## config.mk

```make
export PLATFORM = ihp-sg13g2
export DESIGN_NAME = ksa_round_key_fetch
export DESIGN_NICKNAME = d
export VERILOG_FILES = /design/src/rtl/ksa_round_key_fetch.sv
export SDC_FILE = /design/constraint.sdc
export NUM_CORES = 1
export LEC_CHECK = 0
export ABC_AREA = 1
export BUFFER_PORTS_ARGS = -buffer_cell sg13g2_buf_2
export CELL_PAD_IN_SITES_DETAIL_PLACEMENT = 1
export CELL_PAD_IN_SITES_GLOBAL_PLACEMENT = 1
export CORE_ASPECT_RATIO = 2
export CORE_MARGIN = 24
export CORE_UTILIZATION = 32
export DETAILED_ROUTE_END_ITERATION = 10
export GPL_TIMING_DRIVEN = 1
export HOLD_SLACK_MARGIN = 0.08
export PLACE_DENSITY = 0.71
export SLEW_MARGIN = 30
export SYNTH_ARGS = -nofsm -noshare
export SYNTH_HDL_FRONTEND = slang
export SYNTH_SLANG_ARGS = --single-unit
```

## constraint.sdc

```tcl
create_clock -name CLK -period 1.3 [get_ports CLK]
set_input_delay 0.195 -clock CLK [delete_from_list [all_inputs] [get_ports CLK]]
set_output_delay 0.195 -clock CLK [all_outputs]
set_load 0.03 [all_outputs]
```

## src/rtl/ksa_round_key_fetch.sv

```systemverilog
// Round-key fetch stage: walks the key-schedule memory and presents 128-bit round keys over valid/ready.
// Optional macro RK_PREFETCH_EN adds a second key buffer so fetching key k+1 overlaps presentation of key k.
module ksa_round_key_fetch (
  input  logic         CLK,
  input  logic         RST,
  input  logic         start,
  input  logic         key_done,
  input  logic [1:0]   key_size,
  input  logic         E_D,
  output logic [5:0]   ksa_addr,
  input  logic [31:0]  ksa_data,
  output logic         rk_valid,
  input  logic         rk_ready,
  output logic [127:0] rk_data,
  output logic [3:0]   rk_round,
  output logic         rk_last,
  output logic         busy,
  output logic         err
);

  // Handshake: a key transfers on any rising edge where rk_valid && rk_ready; while rk_valid is
  // high and rk_ready low, rk_data/rk_round/rk_last hold, and rk_valid only falls after a transfer,
  // an abort (key_done low while busy) or reset.

  typedef enum logic [1:0] {
    IDLE  = 2'd0,
    FETCH = 2'd1,
    DRAIN = 2'd2,
    HOLD  = 2'd3
  } state_t;

`ifdef RK_PREFETCH_EN
  localparam logic [1:0] DEPTH = 2'd2;
`else
  localparam logic [1:0] DEPTH = 2'd1;
`endif

  state_t       state;
  logic [1:0]   sz;
  logic         enc;

  // Address engine: one key's four word addresses at a time.
  logic         fetch_on;
  logic [1:0]   wcnt;
  logic [3:0]   fetch_round;
  logic [3:0]   next_round;
  logic         fetched_all;

  // Capture pipeline: data arrives one cycle after its address.
  logic         cap_pend;
  logic [1:0]   cap_idx;
  logic [3:0]   cap_round;
  logic [95:0]  asm_q;

  // Buffer slots reserved by keys that are in flight or waiting to be taken.
  logic [1:0]   res_cnt;

`ifdef RK_PREFETCH_EN
  logic         b_valid;
  logic [127:0] b_data;
  logic [3:0]   b_round;
  logic         b_last;
`endif

  function automatic logic [3:0] nr_of(input logic [1:0] s);
    logic [3:0] n;
    case (s)
      2'b00:   n = 4'd10;
      2'b01:   n = 4'd12;
      default: n = 4'd14;
    endcase
    return n;
  endfunction

  // Decrypt walks the schedule backwards, so round r uses key index Nr - r.
  function automatic logic [5:0] key_addr(input logic [3:0] r, input logic [3:0] n, input logic e);
    logic [3:0] k;
    k = e ? r : (n - r);
    return {k, 2'b00};
  endfunction

  logic [3:0]   nr;
  logic [3:0]   start_nr;
  logic         pop;
  logic         push;
  logic [127:0] push_data;
  logic         push_last;
  logic         addr_free;
  logic [1:0]   res_after_pop;
  logic         launch;
  logic         start_ok;
  logic         abort;

  assign nr       = nr_of(sz);
  assign start_nr = nr_of(key_size);
  assign busy     = (state != IDLE);

  always_comb begin
    pop           = rk_valid && rk_ready;
    push          = cap_pend && (cap_idx == 2'd3);
    push_data     = {asm_q, ksa_data};
    push_last     = (cap_round == nr);
    addr_free     = !fetch_on || (wcnt == 2'd3);
    res_after_pop = res_cnt - {1'b0, pop};
    launch        = (state != IDLE) && !fetched_all && addr_free && (res_after_pop < DEPTH);
    start_ok      = start && key_done && (key_size != 2'b11);
    abort         = (state != IDLE) && !key_done;
  end

  always_ff @(posedge CLK) begin
    if (RST || abort) begin
      state       <= IDLE;
      err         <= abort && !RST;
      sz          <= 2'b00;
      enc         <= 1'b0;
      fetch_on    <= 1'b0;
      wcnt        <= 2'd0;
      fetch_round <= 4'd0;
      next_round  <= 4'd0;
      fetched_all <= 1'b0;
      cap_pend    <= 1'b0;
      cap_idx     <= 2'd0;
      cap_round   <= 4'd0;
      asm_q       <= '0;
      res_cnt     <= 2'd0;
      ksa_addr    <= 6'd0;
      rk_valid    <= 1'b0;
      rk_data     <= '0;
      rk_round    <= 4'd0;
      rk_last     <= 1'b0;
`ifdef RK_PREFETCH_EN
      b_valid     <= 1'b0;
      b_data      <= '0;
      b_round     <= 4'd0;
      b_last      <= 1'b0;
`endif
    end else begin
      err <= 1'b0;
      case (state)
        IDLE: begin
          if (start) begin
            if (start_ok) begin
              sz          <= key_size;
              enc         <= E_D;
              state       <= FETCH;
              fetch_on    <= 1'b1;
              wcnt        <= 2'd0;
              fetch_round <= 4'd0;
              next_round  <= 4'd1;
              fetched_all <= 1'b0;
              cap_pend    <= 1'b0;
              res_cnt     <= 2'd1;
              ksa_addr    <= key_addr(4'd0, start_nr, E_D);
            end else begin
              err <= 1'b1;
            end
          end
        end

        default: begin
          // Address engine: a new key may follow directly behind the last word of the previous one.
          if (launch) begin
            fetch_on    <= 1'b1;
            wcnt        <= 2'd0;
            fetch_round <= next_round;
            ksa_addr    <= key_addr(next_round, nr, enc);
            next_round  <= next_round + 4'd1;
            if (next_round == nr) fetched_all <= 1'b1;
          end else if (fetch_on && (wcnt != 2'd3)) begin
            wcnt     <= wcnt + 2'd1;
            ksa_addr <= ksa_addr + 6'd1;
          end else begin
            fetch_on <= 1'b0;
            ksa_addr <= 6'd0;
          end

          cap_pend  <= fetch_on;
          cap_idx   <= wcnt;
          cap_round <= fetch_round;
          if (cap_pend) begin
            case (cap_idx)
              2'd0:    asm_q[95:64] <= ksa_data;
              2'd1:    asm_q[63:32] <= ksa_data;
              2'd2:    asm_q[31:0]  <= ksa_data;
              default: asm_q        <= asm_q;
            endcase
          end

          res_cnt <= res_cnt - {1'b0, pop} + {1'b0, launch};

`ifdef RK_PREFETCH_EN
          // Two-entry FIFO: the output registers are the head, b_* the tail.
          if (!rk_valid || pop) begin
            if (b_valid) begin
              rk_valid <= 1'b1;
              rk_data  <= b_data;
              rk_round <= b_round;
              rk_last  <= b_last;
              b_valid  <= push;
              if (push) begin
                b_data  <= push_data;
                b_round <= cap_round;
                b_last  <= push_last;
              end
            end else if (push) begin
              rk_valid <= 1'b1;
              rk_data  <= push_data;
              rk_round <= cap_round;
              rk_last  <= push_last;
            end else begin
              rk_valid <= 1'b0;
            end
          end else if (push) begin
            b_valid <= 1'b1;
            b_data  <= push_data;
            b_round <= cap_round;
            b_last  <= push_last;
          end
`else
          // Reservation guarantees the single slot is empty whenever a key completes.
          if (push) begin
            rk_valid <= 1'b1;
            rk_data  <= push_data;
            rk_round <= cap_round;
            rk_last  <= push_last;
          end else if (pop) begin
            rk_valid <= 1'b0;
          end
`endif

          if (launch || (fetch_on && (wcnt != 2'd3))) begin
            state <= FETCH;
          end else if (fetch_on) begin
            state <= DRAIN;
          end else begin
            state <= HOLD;
          end

          // The final key has been taken: the sequence is complete.
          if (pop && rk_last) begin
            state    <= IDLE;
            rk_valid <= 1'b0;
            rk_round <= 4'd0;
            rk_last  <= 1'b0;
            fetch_on <= 1'b0;
            cap_pend <= 1'b0;
            ksa_addr <= 6'd0;
            res_cnt  <= 2'd0;
`ifdef RK_PREFETCH_EN
            b_valid  <= 1'b0;
`endif
          end
        end
      endcase
    end
  end

endmodule

```

==> impl_metrics.prom, run 1 <==
# TYPE chip_impl_metric gauge
chip_impl_metric{name="rows",unit=""} 93
chip_impl_metric{name="drv.max_cap_violation_count",unit=""} 0
chip_impl_metric{name="cellLeakagePower",unit="uW"} 2.201
chip_impl_metric{name="postSynthRegisterBits",unit=""} 263
chip_impl_metric{name="cts_inserted_buffers",unit=""} 42
chip_impl_metric{name="final_hold_viol_count",unit=""} 0
chip_impl_info{name="most_frequent_cells_in_the_layout",value="tiehi, dfrbpq_1, a21oi_1"} 1
chip_impl_metric{name="antenna_cells",unit=""} 0
chip_impl_metric{name="max-clock-path-buffers",unit=""} 3
chip_impl_metric{name="grt_max_degree",unit=""} 9
chip_impl_metric{name="dr_total_vias",unit=""} 9575
chip_impl_metric{name="grtUsageTotal",unit=""} 0.07995
chip_impl_metric{name="grt_first_pass_wirelength",unit="mm"} 80.21
chip_impl_metric{name="dr.pass1.iters",unit=""} 4
chip_impl_metric{name="dpl.hpwl",unit="mm"} 45.30
chip_impl_metric{name="grt_remaining_overflow",unit=""} 0
chip_impl_info{name="worstSetupPathType",value="reg2reg"} 1
chip_impl_metric{name="maxSlewHeadroom",unit=""} 0.9066
chip_impl_info{name="setup.worst_path.end_class",value="register"} 1
chip_impl_metric{name="synth_top_area_share",unit=""} 0.6374
chip_impl_metric{name="tightestPinTransition",unit="ns"} 0.2341
chip_impl_metric{name="synth_cell_types",unit=""} 29
chip_impl_metric{name="synth.cell_area",unit="mm2"} 0.02021
chip_impl_metric{name="initial_utilization",unit=""} 0.3238
chip_impl_metric{name="min_period_over_period",unit=""} 0.9626
chip_impl_metric{name="gp_congestion",unit=""} 0.5432
chip_impl_info{name="final_common_cell",value="tiehi"} 1
chip_impl_metric{name="h-tree-depth",unit=""} 3
chip_impl_metric{name="yosysSeqAreaShare",unit=""} 0.6374
chip_impl_metric{name="fp.dieArea",unit="mm2"} 0.09106
chip_impl_metric{name="synthesis.area_per_instance",unit="um2"} 17.64
chip_impl_metric{name="flow.area_growth_from_synthesis",unit="%"} 34.47
chip_impl_metric{name="power.switching_fraction",unit=""} 0.1788
chip_impl_metric{name="ant_nets",unit=""} 0
chip_impl_metric{name="finalWorstPathRequiredPeriod",unit="ns"} 1.251
chip_impl_metric{name="clk-insertion-delay-late",unit="ns"} 0.27
chip_impl_metric{name="post_drt_via_cell_ratio",unit=""} 5.500
chip_impl_metric{name="achievable-frequency",unit="MHz"} 799.1
chip_impl_info{name="cts_root_buf",value="buf_16"} 1
chip_impl_info{name="synth_area_leaders",value="dfrbpq_1, a21oi_1, o21ai_1"} 1
chip_impl_metric{name="cts_sinks",unit=""} 263
chip_impl_metric{name="number_of_max_fanout_violations_in_the_final_report",unit=""} 0
chip_impl_metric{name="cts.clk_slew.worst_paths",unit="ns"} 0.03
chip_impl_metric{name="wirelength",unit="mm"} 55.29
chip_impl_metric{name="final.setup_skew",unit="ns"} 0.01143
chip_impl_metric{name="tapcell.inserted",unit=""} 0
chip_impl_info{name="synth_ff_type",value="dfrbpq_1"} 1
chip_impl_info{name="netlist.top_cell.by_area",value="dfrbpq_1"} 1
chip_impl_metric{name="initialDrtViolationCount",unit=""} 476
chip_impl_metric{name="p_int",unit="uW"} 17170
chip_impl_metric{name="synth.yosys.warnings",unit=""} 1
chip_impl_metric{name="detail_route.wl_per_cell",unit="um"} 31.76
chip_impl_metric{name="ioPinCount",unit=""} 182
chip_impl_metric{name="p_per_area",unit="mW/mm2"} 769.1
chip_impl_info{name="cts_tree",value="built"} 1
chip_impl_metric{name="dieHeight",unit="um"} 403.4
chip_impl_metric{name="net-switching-power",unit="uW"} 3737
chip_impl_metric{name="utilization",unit=""} 0.4354
chip_impl_metric{name="grt_antenna_before_repair",unit=""} 0
chip_impl_info{name="min_path_type",value="in2reg"} 1
chip_impl_metric{name="die_width",unit="um"} 225.7
chip_impl_metric{name="remaining_drc_errors",unit=""} 0
chip_impl_metric{name="worst-endpoint-required",unit="ns"} 1.44
chip_impl_metric{name="synth_cells",unit=""} 1146
chip_impl_metric{name="vias_in_the_first_global_route",unit=""} 9978
chip_impl_metric{name="power_frac_comb",unit=""} 0.078
chip_impl_metric{name="report.final.slew_viol_count",unit=""} 0
chip_impl_metric{name="power.ir.vdd_worst",unit="mV"} 6.820
chip_impl_metric{name="seqPwrFrac",unit=""} 0.536
chip_impl_metric{name="timing.setup.tns",unit="ns"} 0
chip_impl_metric{name="setup-violations-final",unit=""} 0
chip_impl_info{name="outcome",value="finished, final reports clean"} 1
chip_impl_info{name="rsz0062_at_grt",value="true"} 1
chip_impl_metric{name="io_buffers",unit=""} 181
chip_impl_metric{name="power.clock.fraction",unit=""} 0.386
chip_impl_metric{name="core_region_area",unit="mm2"} 0.06243
chip_impl_info{name="critPathLaunchType",value="register"} 1
chip_impl_metric{name="cp_arrival",unit="ns"} 1.39
chip_impl_metric{name="worstPathMaxFanout",unit=""} 7
chip_impl_metric{name="drive_gt1_frac",unit=""} 0.1941
chip_impl_metric{name="finalNetCount",unit=""} 1775
final timing paths:
path	slack (ns)	cells after the start	from	endpoint
min	0.19	3	ksa_data[31]	asm_q[63]$_SDFFE_PP0P_
max reg2reg	0.05	9	state[1]$_SDFFE_PP0P_	asm_q[44]$_SDFFE_PP0P_
min reg2reg	0.29	2	rk_data[15]$_SDFFE_PP0P_	rk_data[15]$_SDFFE_PP0P_
max	0.05	9	state[1]$_SDFFE_PP0P_	asm_q[44]$_SDFFE_PP0P_
power groups by stage:
stage          logic (uW)  registers, uW  clock network [uW]
6_report             1630          11200                8070
5_1_grt              1810          11200                8490
4_1_cts              1520          11200                8170
3_5_place_dp         1490          11300                   0
3_3_place_gp         1460          11300                   0
2_1_floorplan         849          11300                   0
timing repair:
item,4_1_cts,5_1_grt
hold buffers,1,1
endpoints found under the setup margin,75,201
setup buffers,2,10
gates cloned,0,0
hold endpoints to repair,1,1
resized for setup,2,53
pin swaps,1,10
synthesized netlist by cell type, types with 3 or more instances:
| master | count |
|---|---|
| buf_1 | 43 |
| nor2b_1 | 3 |
| a21oi_1 | 256 |
| nand2_1 | 41 |
| nand4_1 | 3 |
| o21ai_1 | 243 |
| a22oi_1 | 7 |
| nand2b_1 | 5 |
| nand3_1 | 16 |
| nor3_1 | 8 |
| nor2_1 | 34 |
| dfrbpq_1 | 263 |
| buf_2 | 36 |
| nand2_2 | 4 |
| inv_1 | 161 |
| xnor2_1 | 4 |
sequential cells by signal (all words and copies together) (netlist names), 2 cells and up:
| signal | count |
|---|---|
| res_cnt | 2 |
| rk_round | 4 |
| next_round | 4 |
| cap_idx | 2 |
| rk_data | 128 |
| sz | 2 |
| fetch_round | 4 |
| asm_q | 96 |
| state | 2 |
| ksa_addr | 6 |
| wcnt | 2 |
| cap_round | 4 |
cell type report:
class                      count  area [um2]
fill                        4320       35250
tie                          263        1909
clock inverter                 1       5.443
clock buffer                  49        2223
multi-input combinational    635        5748
inverter                     164       910.8
timing repair buffer         366        3498
sequential                   263       12890
cell families after synthesis:
kind of cell | synth area share
compound gates | 0.2277
xor+xnor | 0.004308
buf+inv | 0.07998
flops | 0.6374
other cells | 0.0003590
simple gates | 0.05027
stage by stage:
step | cells | hold WS (ns) | cell area [um2] | setup WS (ns) | power (uW)
CTS | 1730 | 0.08592 | 26890 | -0.008088 | 20890
detailed placement | 1677 | 0.2832 | 24630 | -0.05243 | 12790
floorplan | 1408 | 0.2477 | 22120 | 0.1258 | 12160
finish | 1741 | 0.1865 | 27180 | 0.04860 | 20900
global route | 1741 | 0.1286 | 27180 | -0.006537 | 21510
global placement | 1677 | 0.2765 | 24630 | -0.03280 | 12750
critical path, stage by stage, from the launching register on:
cell and delay, ns:
dfrbpq_1 0.18, nor2_2 0.06, buf_2 0.09, nor3_2 0.14, nand2_2 0.11, buf_8 0.10, buf_4 0.09, buf_4 0.09
o21ai_1 0.19, a21oi_1 0.07
layer usage:
layer   up-vias  wire length, um  part of all wire  track usage
Metal3      172            19670              0.36       0.1002
Metal1     4989                -                 -            -
Metal4        0             2052             0.037     0.006470
Metal5        -                0                 0            0
Metal2     4414            33580              0.61       0.2271
Power figures use the tool's default switching activity.
==> inputs of run 2 (changes only) <==
--- a/config.mk
+++ b/config.mk
@@ -7,5 +7,6 @@
 export LEC_CHECK = 0
 export ABC_AREA = 1
-export BUFFER_PORTS_ARGS = -buffer_cell sg13g2_buf_2
+export ABC_CLOCK_PERIOD_IN_PS = 1300
+export BUFFER_PORTS_ARGS = -buffer_cell sg13g2_buf_1
 export CELL_PAD_IN_SITES_DETAIL_PLACEMENT = 1
 export CELL_PAD_IN_SITES_GLOBAL_PLACEMENT = 1
==> constraint.sdc (replaced) <==
create_clock -name CLK -period 1.3 [get_ports CLK]
set_input_delay 0.195 -clock CLK [delete_from_list [all_inputs] [get_ports CLK]]
set_output_delay 0.195 -clock CLK [all_outputs]
set_load 0.1 [all_outputs]
==> run 2 against run 1 <==
Effect of this change:
- global-route usage is essentially flat
- wire length shrank 0.14%
- critical path depth increased by 1
- register-to-register slack better by 0.03 ns
- sequential power about the same
- highest routed layer unchanged
- first-iteration DRC count is 4.0% higher
- setup slack improved by 0.021 ns
- power increased by 0.35%
- via count rose by 0.20%
==> impl_metrics.prom, run 2 (synthesis gave the netlist of run 1 again) <==
# TYPE chip_impl_metric gauge
chip_impl_metric{name="drive_gt1_frac",unit=""} 0.09296
chip_impl_metric{name="seqPwrFrac",unit=""} 0.535
chip_impl_metric{name="power.clock.fraction",unit=""} 0.387
chip_impl_metric{name="core_region_area",unit="mm2"} 0.06243
chip_impl_metric{name="cts_inserted_buffers",unit=""} 42
chip_impl_metric{name="vias_in_the_first_global_route",unit=""} 9891
chip_impl_info{name="top_register",value="rk_data"} 1
chip_impl_info{name="setup.worst_path.end_class",value="register"} 1
chip_impl_metric{name="wirelength",unit="mm"} 55.22
chip_impl_metric{name="net-switching-power",unit="uW"} 3880
chip_impl_metric{name="r2r_slack",unit="ns"} 0.08
chip_impl_metric{name="power_frac_comb",unit=""} 0.078
chip_impl_metric{name="ioPinCount",unit=""} 182
chip_impl_info{name="critPathLaunchType",value="input port"} 1
chip_impl_metric{name="drv.max_cap_violation_count",unit=""} 0
chip_impl_info{name="cts_tree",value="built"} 1
chip_impl_metric{name="h-tree-depth",unit=""} 3
chip_impl_metric{name="initial_utilization",unit=""} 0.3238
chip_impl_metric{name="finalWorstPathRequiredPeriod",unit="ns"} 1.230
chip_impl_metric{name="cts_sinks",unit=""} 263
chip_impl_metric{name="initialDrtViolationCount",unit=""} 495
chip_impl_metric{name="timing.setup.tns",unit="ns"} 0
chip_impl_metric{name="regArea",unit="mm2"} 0.01289
chip_impl_metric{name="setup-violations-final",unit=""} 0
chip_impl_metric{name="grt_first_pass_wirelength",unit="mm"} 79.65
chip_impl_metric{name="report.final.slew_viol_count",unit=""} 0
chip_impl_metric{name="grt_max_degree",unit=""} 9
chip_impl_metric{name="power",unit="uW"} 20980
chip_impl_metric{name="place_ws",unit="ns"} 0.01677
chip_impl_info{name="layout_top_registers",value="rk_data x128, asm_q x96, ksa_addr x6"} 1
chip_impl_metric{name="number_of_max_fanout_violations_in_the_final_report",unit=""} 0
chip_impl_metric{name="final_hold_viol_count",unit=""} 0
chip_impl_metric{name="detail_route.wl_per_cell",unit="um"} 31.88
chip_impl_metric{name="multi_input_area",unit="mm2"} 0.005721
chip_impl_metric{name="die_width",unit="um"} 225.7
chip_impl_metric{name="cts.clk_slew.worst_paths",unit="ns"} 0.02
chip_impl_metric{name="achievable-frequency",unit="MHz"} 812.9
chip_impl_info{name="final_common_cell",value="tiehi"} 1
chip_impl_metric{name="power.switching_fraction",unit=""} 0.1849
chip_impl_metric{name="post-route-cell-area",unit="mm2"} 0.02677
chip_impl_info{name="most_frequent_cells_in_the_layout",value="tiehi, dfrbpq_1, buf_1"} 1
chip_impl_info{name="worst_r2r_endpoint",value="rk_data[12]$_SDFFE_PP0P_"} 1
chip_impl_metric{name="cp_arrival",unit="ns"} 1.37
chip_impl_metric{name="rows",unit=""} 93
chip_impl_info{name="min_path_type",value="in2reg"} 1
chip_impl_metric{name="max-clock-path-buffers",unit=""} 3
chip_impl_metric{name="fp.dieArea",unit="mm2"} 0.09106
chip_impl_metric{name="dr_total_vias",unit=""} 9594
chip_impl_metric{name="worst-endpoint-required",unit="ns"} 1.44
chip_impl_info{name="cts_root_buf",value="buf_16"} 1
chip_impl_info{name="regToRegStartpoint",value="cap_pend$_SDFFE_PP0P_"} 1
chip_impl_metric{name="worstPathMaxFanout",unit=""} 8
chip_impl_metric{name="maxSlewHeadroom",unit=""} 0.8159
chip_impl_info{name="worst_hold_startpoint",value="start"} 1
chip_impl_info{name="worstHoldEndpoint",value="err$_DFF_P_"} 1
chip_impl_metric{name="io_buffers",unit=""} 181
chip_impl_metric{name="p_per_area",unit="mW/mm2"} 783.5
chip_impl_metric{name="hold-path-cell-count",unit=""} 3
chip_impl_metric{name="ant_nets",unit=""} 0
chip_impl_metric{name="gp_congestion",unit=""} 0.5430
chip_impl_metric{name="min_period_over_period",unit=""} 0.9463
chip_impl_metric{name="dr.pass1.iters",unit=""} 5
chip_impl_metric{name="power.ir.vdd_worst",unit="mV"} 13.56
chip_impl_metric{name="final.setup_skew",unit="ns"} 0.004031
chip_impl_metric{name="flow.area_growth_from_synthesis",unit="%"} 32.45
chip_impl_metric{name="cellLeakagePower",unit="uW"} 2.213
chip_impl_metric{name="clk-insertion-delay-late",unit="ns"} 0.27
chip_impl_metric{name="largest_register_ff_count",unit=""} 128
chip_impl_metric{name="antenna_cells",unit=""} 0
chip_impl_metric{name="grtUsageTotal",unit=""} 0.07951
chip_impl_metric{name="grt_antenna_before_repair",unit=""} 0
chip_impl_info{name="worstSetupPathType",value="in2reg"} 1
chip_impl_metric{name="layout_setup_ws",unit="ns"} 0.06982
chip_impl_info{name="outcome",value="finished, final reports clean"} 1
chip_impl_metric{name="filler_cell_count_in_the_final_layout",unit=""} 4367
chip_impl_metric{name="remaining_drc_errors",unit=""} 0
chip_impl_metric{name="placedCellCount",unit=""} 1679
chip_impl_metric{name="tapcell.inserted",unit=""} 0
chip_impl_metric{name="dpl_cell_area",unit="mm2"} 0.02444
chip_impl_metric{name="post_drt_via_cell_ratio",unit=""} 5.539
chip_impl_metric{name="instances_no_fill",unit=""} 1732
chip_impl_metric{name="grt_remaining_overflow",unit=""} 0
chip_impl_metric{name="dpl.hpwl",unit="mm"} 44.81
chip_impl_metric{name="p_int",unit="uW"} 17100
chip_impl_metric{name="dieHeight",unit="um"} 403.4
chip_impl_metric{name="r2r.worst_path.cells",unit=""} 8
chip_impl_metric{name="tightestPinTransition",unit="ns"} 0.4617
chip_impl_metric{name="finalNetCount",unit=""} 1766
[run 2: cell count changes in the layout (fill, tap and decap cells not counted), sizes merged]
cell	before	now
buf	413	405
dlygate4sd3	2	1
[run 2: power by group through the flow]
stage | registers (uW) | logic, uW | clock network (uW)
after floorplan | 11400 | 879 | 0
after global placement | 11300 | 1550 | 0
after global routing | 11200 | 1810 | 8500
after CTS | 11200 | 1590 | 8220
after detailed placement | 11300 | 1580 | 0
final | 11200 | 1640 | 8120
[run 2: cell type report]
cell class / instances / share of cell area
clock inverters: 1 / 0.0002033
repair buffers: 357 / 0.1168
tie cells: 263 / 0.07129
multi-input cells: 635 / 0.2137
inverters: 164 / 0.03375
clock buffers: 49 / 0.08302
flip-flops and latches: 263 / 0.4813
[run 2: what timing repair did]
action / CTS / global route
setup buffers: 0 / 2
endpoints found under the hold margin: 1 / 0
resized for setup: 0 / 25
setup endpoints to repair: 0 / 123
hold buffers: 1 / 0
[run 2: worst max-delay path by stage]
| stage | start | endpoint | slack [ns] |
|---|---|---|---|
| after floorplan | ksa_addr[0]$_SDFFE_PP0P_ | ksa_addr[5]$_SDFFE_PP0P_ | 0.03 |
| after global placement | rk_ready | ksa_addr[3]$_SDFFE_PP0P_ | 0.07 |
| after detailed placement | rk_ready | ksa_addr[3]$_SDFFE_PP0P_ | 0.02 |
| after CTS | state[0]$_SDFFE_PP0P_ | rk_data[7]$_SDFFE_PP0P_ | 0.004 |
| after global routing | state[1]$_SDFFE_PP0P_ | asm_q[86]$_SDFFE_PP0P_ | -0.009 |
| final | RST | rk_data[127]$_SDFFE_PP0P_ | 0.07 |
[run 2: worst max-delay path: stages]
cell and delay (ns):
dlygate4sd3_1 0.36, buf_1 0.08, inv_1 0.06, nand2_2 0.09, inv_2 0.07, buf_8 0.10
buf_8 0.09, buf_1 0.16, o21ai_1 0.09, a21oi_1 0.08
[run 2: routing by layer]
metal   vias up  wire [um]  global-route usage
Metal1     4972          -                   -
Metal5        -          0                   0
Metal4        0       1299            0.003164
Metal3      142      19960             0.09873
Metal2     4480      33950              0.2302
[run 2: stage by stage]
step                utilization  hold WS, ns
finish                   0.4288       0.1239
global placement         0.3914       0.2765
CTS                      0.4274      0.08436
detailed placement       0.3914       0.2763
global route             0.4288      0.08750
floorplan                     -       0.2477
==> inputs of run 3 (changes only) <==
- ABC_CLOCK_PERIOD_IN_PS: 1300 -> 1500
- clock period: 1.3 -> 1.5 ns (I/O delays scaled with it)
==> run 3 against run 2 <==
Effect of this change:
- non-clock buffer count fell by 16
- wire length decreased by 2.6%
- worst hold slack improved by 0.041 ns
- cell area shrank 1.3%
- sequential power is 13% lower
- sequential share of layout area increased by 0.65 points
- register-to-register slack better by 0.05 ns
- critical path type unchanged
- die area unchanged
- setup slack got worse by 0.010 ns
==> impl_metrics.prom, run 3 (synthesis gave the netlist of run 1 again) <==
# TYPE chip_impl_metric gauge
chip_impl_info{name="top_register",value="rk_data"} 1
chip_impl_metric{name="min_period_over_period",unit=""} 0.9604
chip_impl_metric{name="antenna_cells",unit=""} 0
chip_impl_metric{name="cts.clk_slew.worst_paths",unit="ns"} 0.02
chip_impl_metric{name="grt_max_degree",unit=""} 9
chip_impl_metric{name="initialDrtViolationCount",unit=""} 591
chip_impl_metric{name="p_per_area",unit="mW/mm2"} 684.7
chip_impl_info{name="most_frequent_cells_in_the_layout",value="buf_1, dfrbpq_1, tiehi"} 1
chip_impl_metric{name="power",unit="uW"} 18080
chip_impl_info{name="worstPathCellList",value="dlygate4sd3_1 -> buf_1 -> inv_1 -> nand2_2 -> inv_1 -> buf_8 -> buf_8 -> buf_2 -> buf_1 -> o21ai_1 -> a21oi_1"} 1
chip_impl_metric{name="achievable-frequency",unit="MHz"} 694.1
chip_impl_metric{name="r2r.worst_path.cells",unit=""} 11
chip_impl_metric{name="worst-endpoint-required",unit="ns"} 1.64
chip_impl_metric{name="detail_route.wl_per_cell",unit="um"} 31.34
chip_impl_metric{name="r2r_slack",unit="ns"} 0.13
chip_impl_metric{name="drv.max_cap_violation_count",unit=""} 0
chip_impl_metric{name="ant_nets",unit=""} 0
chip_impl_metric{name="ioPinCount",unit=""} 182
chip_impl_info{name="worstHoldEndpoint",value="err$_DFF_P_"} 1
chip_impl_metric{name="maxSlewHeadroom",unit=""} 0.7988
chip_impl_metric{name="cts_sinks",unit=""} 263
chip_impl_info{name="crit_path_top_delay_cell",value="dlygate4sd3_1"} 1
chip_impl_metric{name="largest_register_ff_count",unit=""} 128
chip_impl_metric{name="hold-path-cell-count",unit=""} 3
chip_impl_info{name="final_common_cell",value="buf_1"} 1
chip_impl_metric{name="instances_no_fill",unit=""} 1716
chip_impl_info{name="worstSetupPathType",value="in2reg"} 1
chip_impl_metric{name="cp_num_buf_inv",unit=""} 8
chip_impl_metric{name="vias_in_the_first_global_route",unit=""} 9752
chip_impl_info{name="worst_hold_startpoint",value="start"} 1
chip_impl_metric{name="tightestPinTransition",unit="ns"} 0.5046
chip_impl_metric{name="clk-insertion-delay-late",unit="ns"} 0.27
chip_impl_metric{name="finalWorstPathRequiredPeriod",unit="ns"} 1.441
chip_impl_metric{name="cellLeakagePower",unit="uW"} 2.231
chip_impl_metric{name="utilization",unit=""} 0.4230
chip_impl_metric{name="grt_first_pass_wirelength",unit="mm"} 77.62
chip_impl_metric{name="core_region_area",unit="mm2"} 0.06243
chip_impl_metric{name="final_hold_viol_count",unit=""} 0
chip_impl_metric{name="dieHeight",unit="um"} 403.4
chip_impl_metric{name="number_of_max_fanout_violations_in_the_final_report",unit=""} 0
chip_impl_metric{name="cp_arrival",unit="ns"} 1.58
chip_impl_metric{name="grtUsageTotal",unit=""} 0.07695
chip_impl_info{name="cts_tree",value="built"} 1
chip_impl_metric{name="rows",unit=""} 93
chip_impl_metric{name="wirelength",unit="mm"} 53.79
chip_impl_metric{name="max-clock-path-buffers",unit=""} 3
chip_impl_metric{name="fp.dieArea",unit="mm2"} 0.09106
chip_impl_metric{name="slowest_delay",unit="ns"} 0.38
chip_impl_metric{name="worstPathMaxFanout",unit=""} 8
chip_impl_metric{name="power.ir.vdd_worst",unit="mV"} 13.43
chip_impl_metric{name="cts_inserted_buffers",unit=""} 42
chip_impl_metric{name="post-route-cell-area",unit="mm2"} 0.02641
chip_impl_metric{name="grt_remaining_overflow",unit=""} 0
chip_impl_metric{name="finalNetCount",unit=""} 1750
chip_impl_info{name="cts_root_buf",value="buf_16"} 1
chip_impl_metric{name="grt_antenna_before_repair",unit=""} 0
chip_impl_info{name="setup.worst_path.end_class",value="register"} 1
chip_impl_info{name="timing.critical_path.max_delay_family",value="buffers and inverters"} 1
chip_impl_info{name="outcome",value="finished, final reports clean"} 1
chip_impl_metric{name="dpl.hpwl",unit="mm"} 43.94
chip_impl_metric{name="timing.setup.tns",unit="ns"} 0
chip_impl_info{name="rsz0062_at_grt",value="false"} 1
chip_impl_metric{name="tapcell.inserted",unit=""} 0
chip_impl_metric{name="dpl_cell_area",unit="mm2"} 0.02412
chip_impl_metric{name="drive_gt1_frac",unit=""} 0.05886
chip_impl_info{name="layout_top_registers",value="rk_data x128, asm_q x96, ksa_addr x6"} 1
chip_impl_metric{name="h-tree-depth",unit=""} 3
chip_impl_metric{name="io_buffers",unit=""} 181
chip_impl_info{name="min_path_type",value="in2reg"} 1
chip_impl_metric{name="dr.pass1.iters",unit=""} 5
chip_impl_metric{name="gp_congestion",unit=""} 0.5433
chip_impl_metric{name="remaining_drc_errors",unit=""} 0
chip_impl_metric{name="setup-violations-final",unit=""} 0
chip_impl_metric{name="dr_total_vias",unit=""} 9474
chip_impl_metric{name="report.final.slew_viol_count",unit=""} 0
chip_impl_metric{name="initial_utilization",unit=""} 0.3238
chip_impl_metric{name="final.setup_skew",unit="ns"} 0.008426
chip_impl_metric{name="post_drt_via_cell_ratio",unit=""} 5.521
chip_impl_metric{name="die_width",unit="um"} 225.7
chip_impl_metric{name="flow.area_growth_from_synthesis",unit="%"} 30.66
chip_impl_info{name="regToRegStartpoint",value="state[1]$_SDFFE_PP0P_"} 1
chip_impl_metric{name="placedCellCount",unit=""} 1660
chip_impl_info{name="critPathLaunchType",value="input port"} 1
chip_impl_info{name="worst_r2r_endpoint",value="asm_q[38]$_SDFFE_PP0P_"} 1
==> run 3: changes by cell type in the layout (fill, tap and decap cells not counted), moves of 2 or more <==
cell,delta
buf_2,-45
buf_8,-8
buf_1,+39
buf_4,-2
==> run 3: cell type report <==
cell class	count	area (um2)
Clock inverter	1	5.443
Multi-Input combinational cell	635	5706
Timing Repair Buffer	341	2783
Clock buffer	49	2223
Fill cell	4345	36020
Tie cell	263	1909
Sequential cell	263	12880
Inverter	164	901.8
==> run 3: power breakdown <==
group | switching, uW | internal, uW
clock | 2230 | 4750
sequential | 61.5 | 9660
combinational | 1010 | 367
total | 3310 | 14800
==> run 3: worst max path at each step <==
stage	slack (ns)	cells after the start	start	to
CTS	0.03	11	RST	asm_q[49]$_SDFFE_PP0P_
finish	0.06	11	RST	asm_q[38]$_SDFFE_PP0P_
global placement	0.16	8	state[0]$_SDFFE_PP0P_	state[1]$_SDFFE_PP0P_
floorplan	0.06	9	rk_valid$_SDFFE_PP0P_	next_round[3]$_SDFFE_PP0P_
detailed placement	-0.06	11	state[0]$_SDFFE_PP0P_	asm_q[49]$_SDFFE_PP0P_
global route	0.04	11	state[1]$_SDFFE_PP0P_	wcnt[1]$_SDFFE_PP0P_
==> run 3: repair_timing <==
| item | 4_1_cts | 5_1_grt |
|---|---|---|
| endpoints found under the setup margin | 7 | 21 |
| gates resized for setup | 1 | 4 |
| hold endpoints to repair | 1 | 0 |
| pin swaps | 1 | 0 |
| hold buffers | 1 | 0 |
| setup buffers | 3 | 2 |
==> run 3: worst register-to-register path, stage delays in order (launching register included) <==
cell      delay (ns)
dfrbpq_1        0.17
nor2_2          0.10
inv_4           0.07
nand2b_1        0.07
nand2_2         0.07
inv_1           0.08
buf_8           0.12
buf_8           0.08
buf_2           0.12
buf_1           0.19
o21ai_1         0.09
a21oi_1         0.08
==> run 3: through the flow <==
step                      hold slack (ns)  setup slack [ns]
after floorplan                    0.2683           0.06041
after global placement             0.2747            0.1638
after detailed placement           0.2784          -0.05643
after CTS                          0.1296           0.03346
after global routing               0.1228           0.03524
final                              0.1649           0.05938
==> run 3: routing by layer <==
| metal | GRT usage | part of all wire | routed length (um) | vias up |
|---|---|---|---|---|
| Metal5 | 0 | 0.00022 | 12 | - |
| Metal4 | 0.001275 | 0.024 | 1289 | 3 |
| Metal3 | 0.09712 | 0.36 | 19530 | 143 |
| Metal2 | 0.2226 | 0.61 | 32950 | 4386 |
| Metal1 | - | - | - | 4942 |
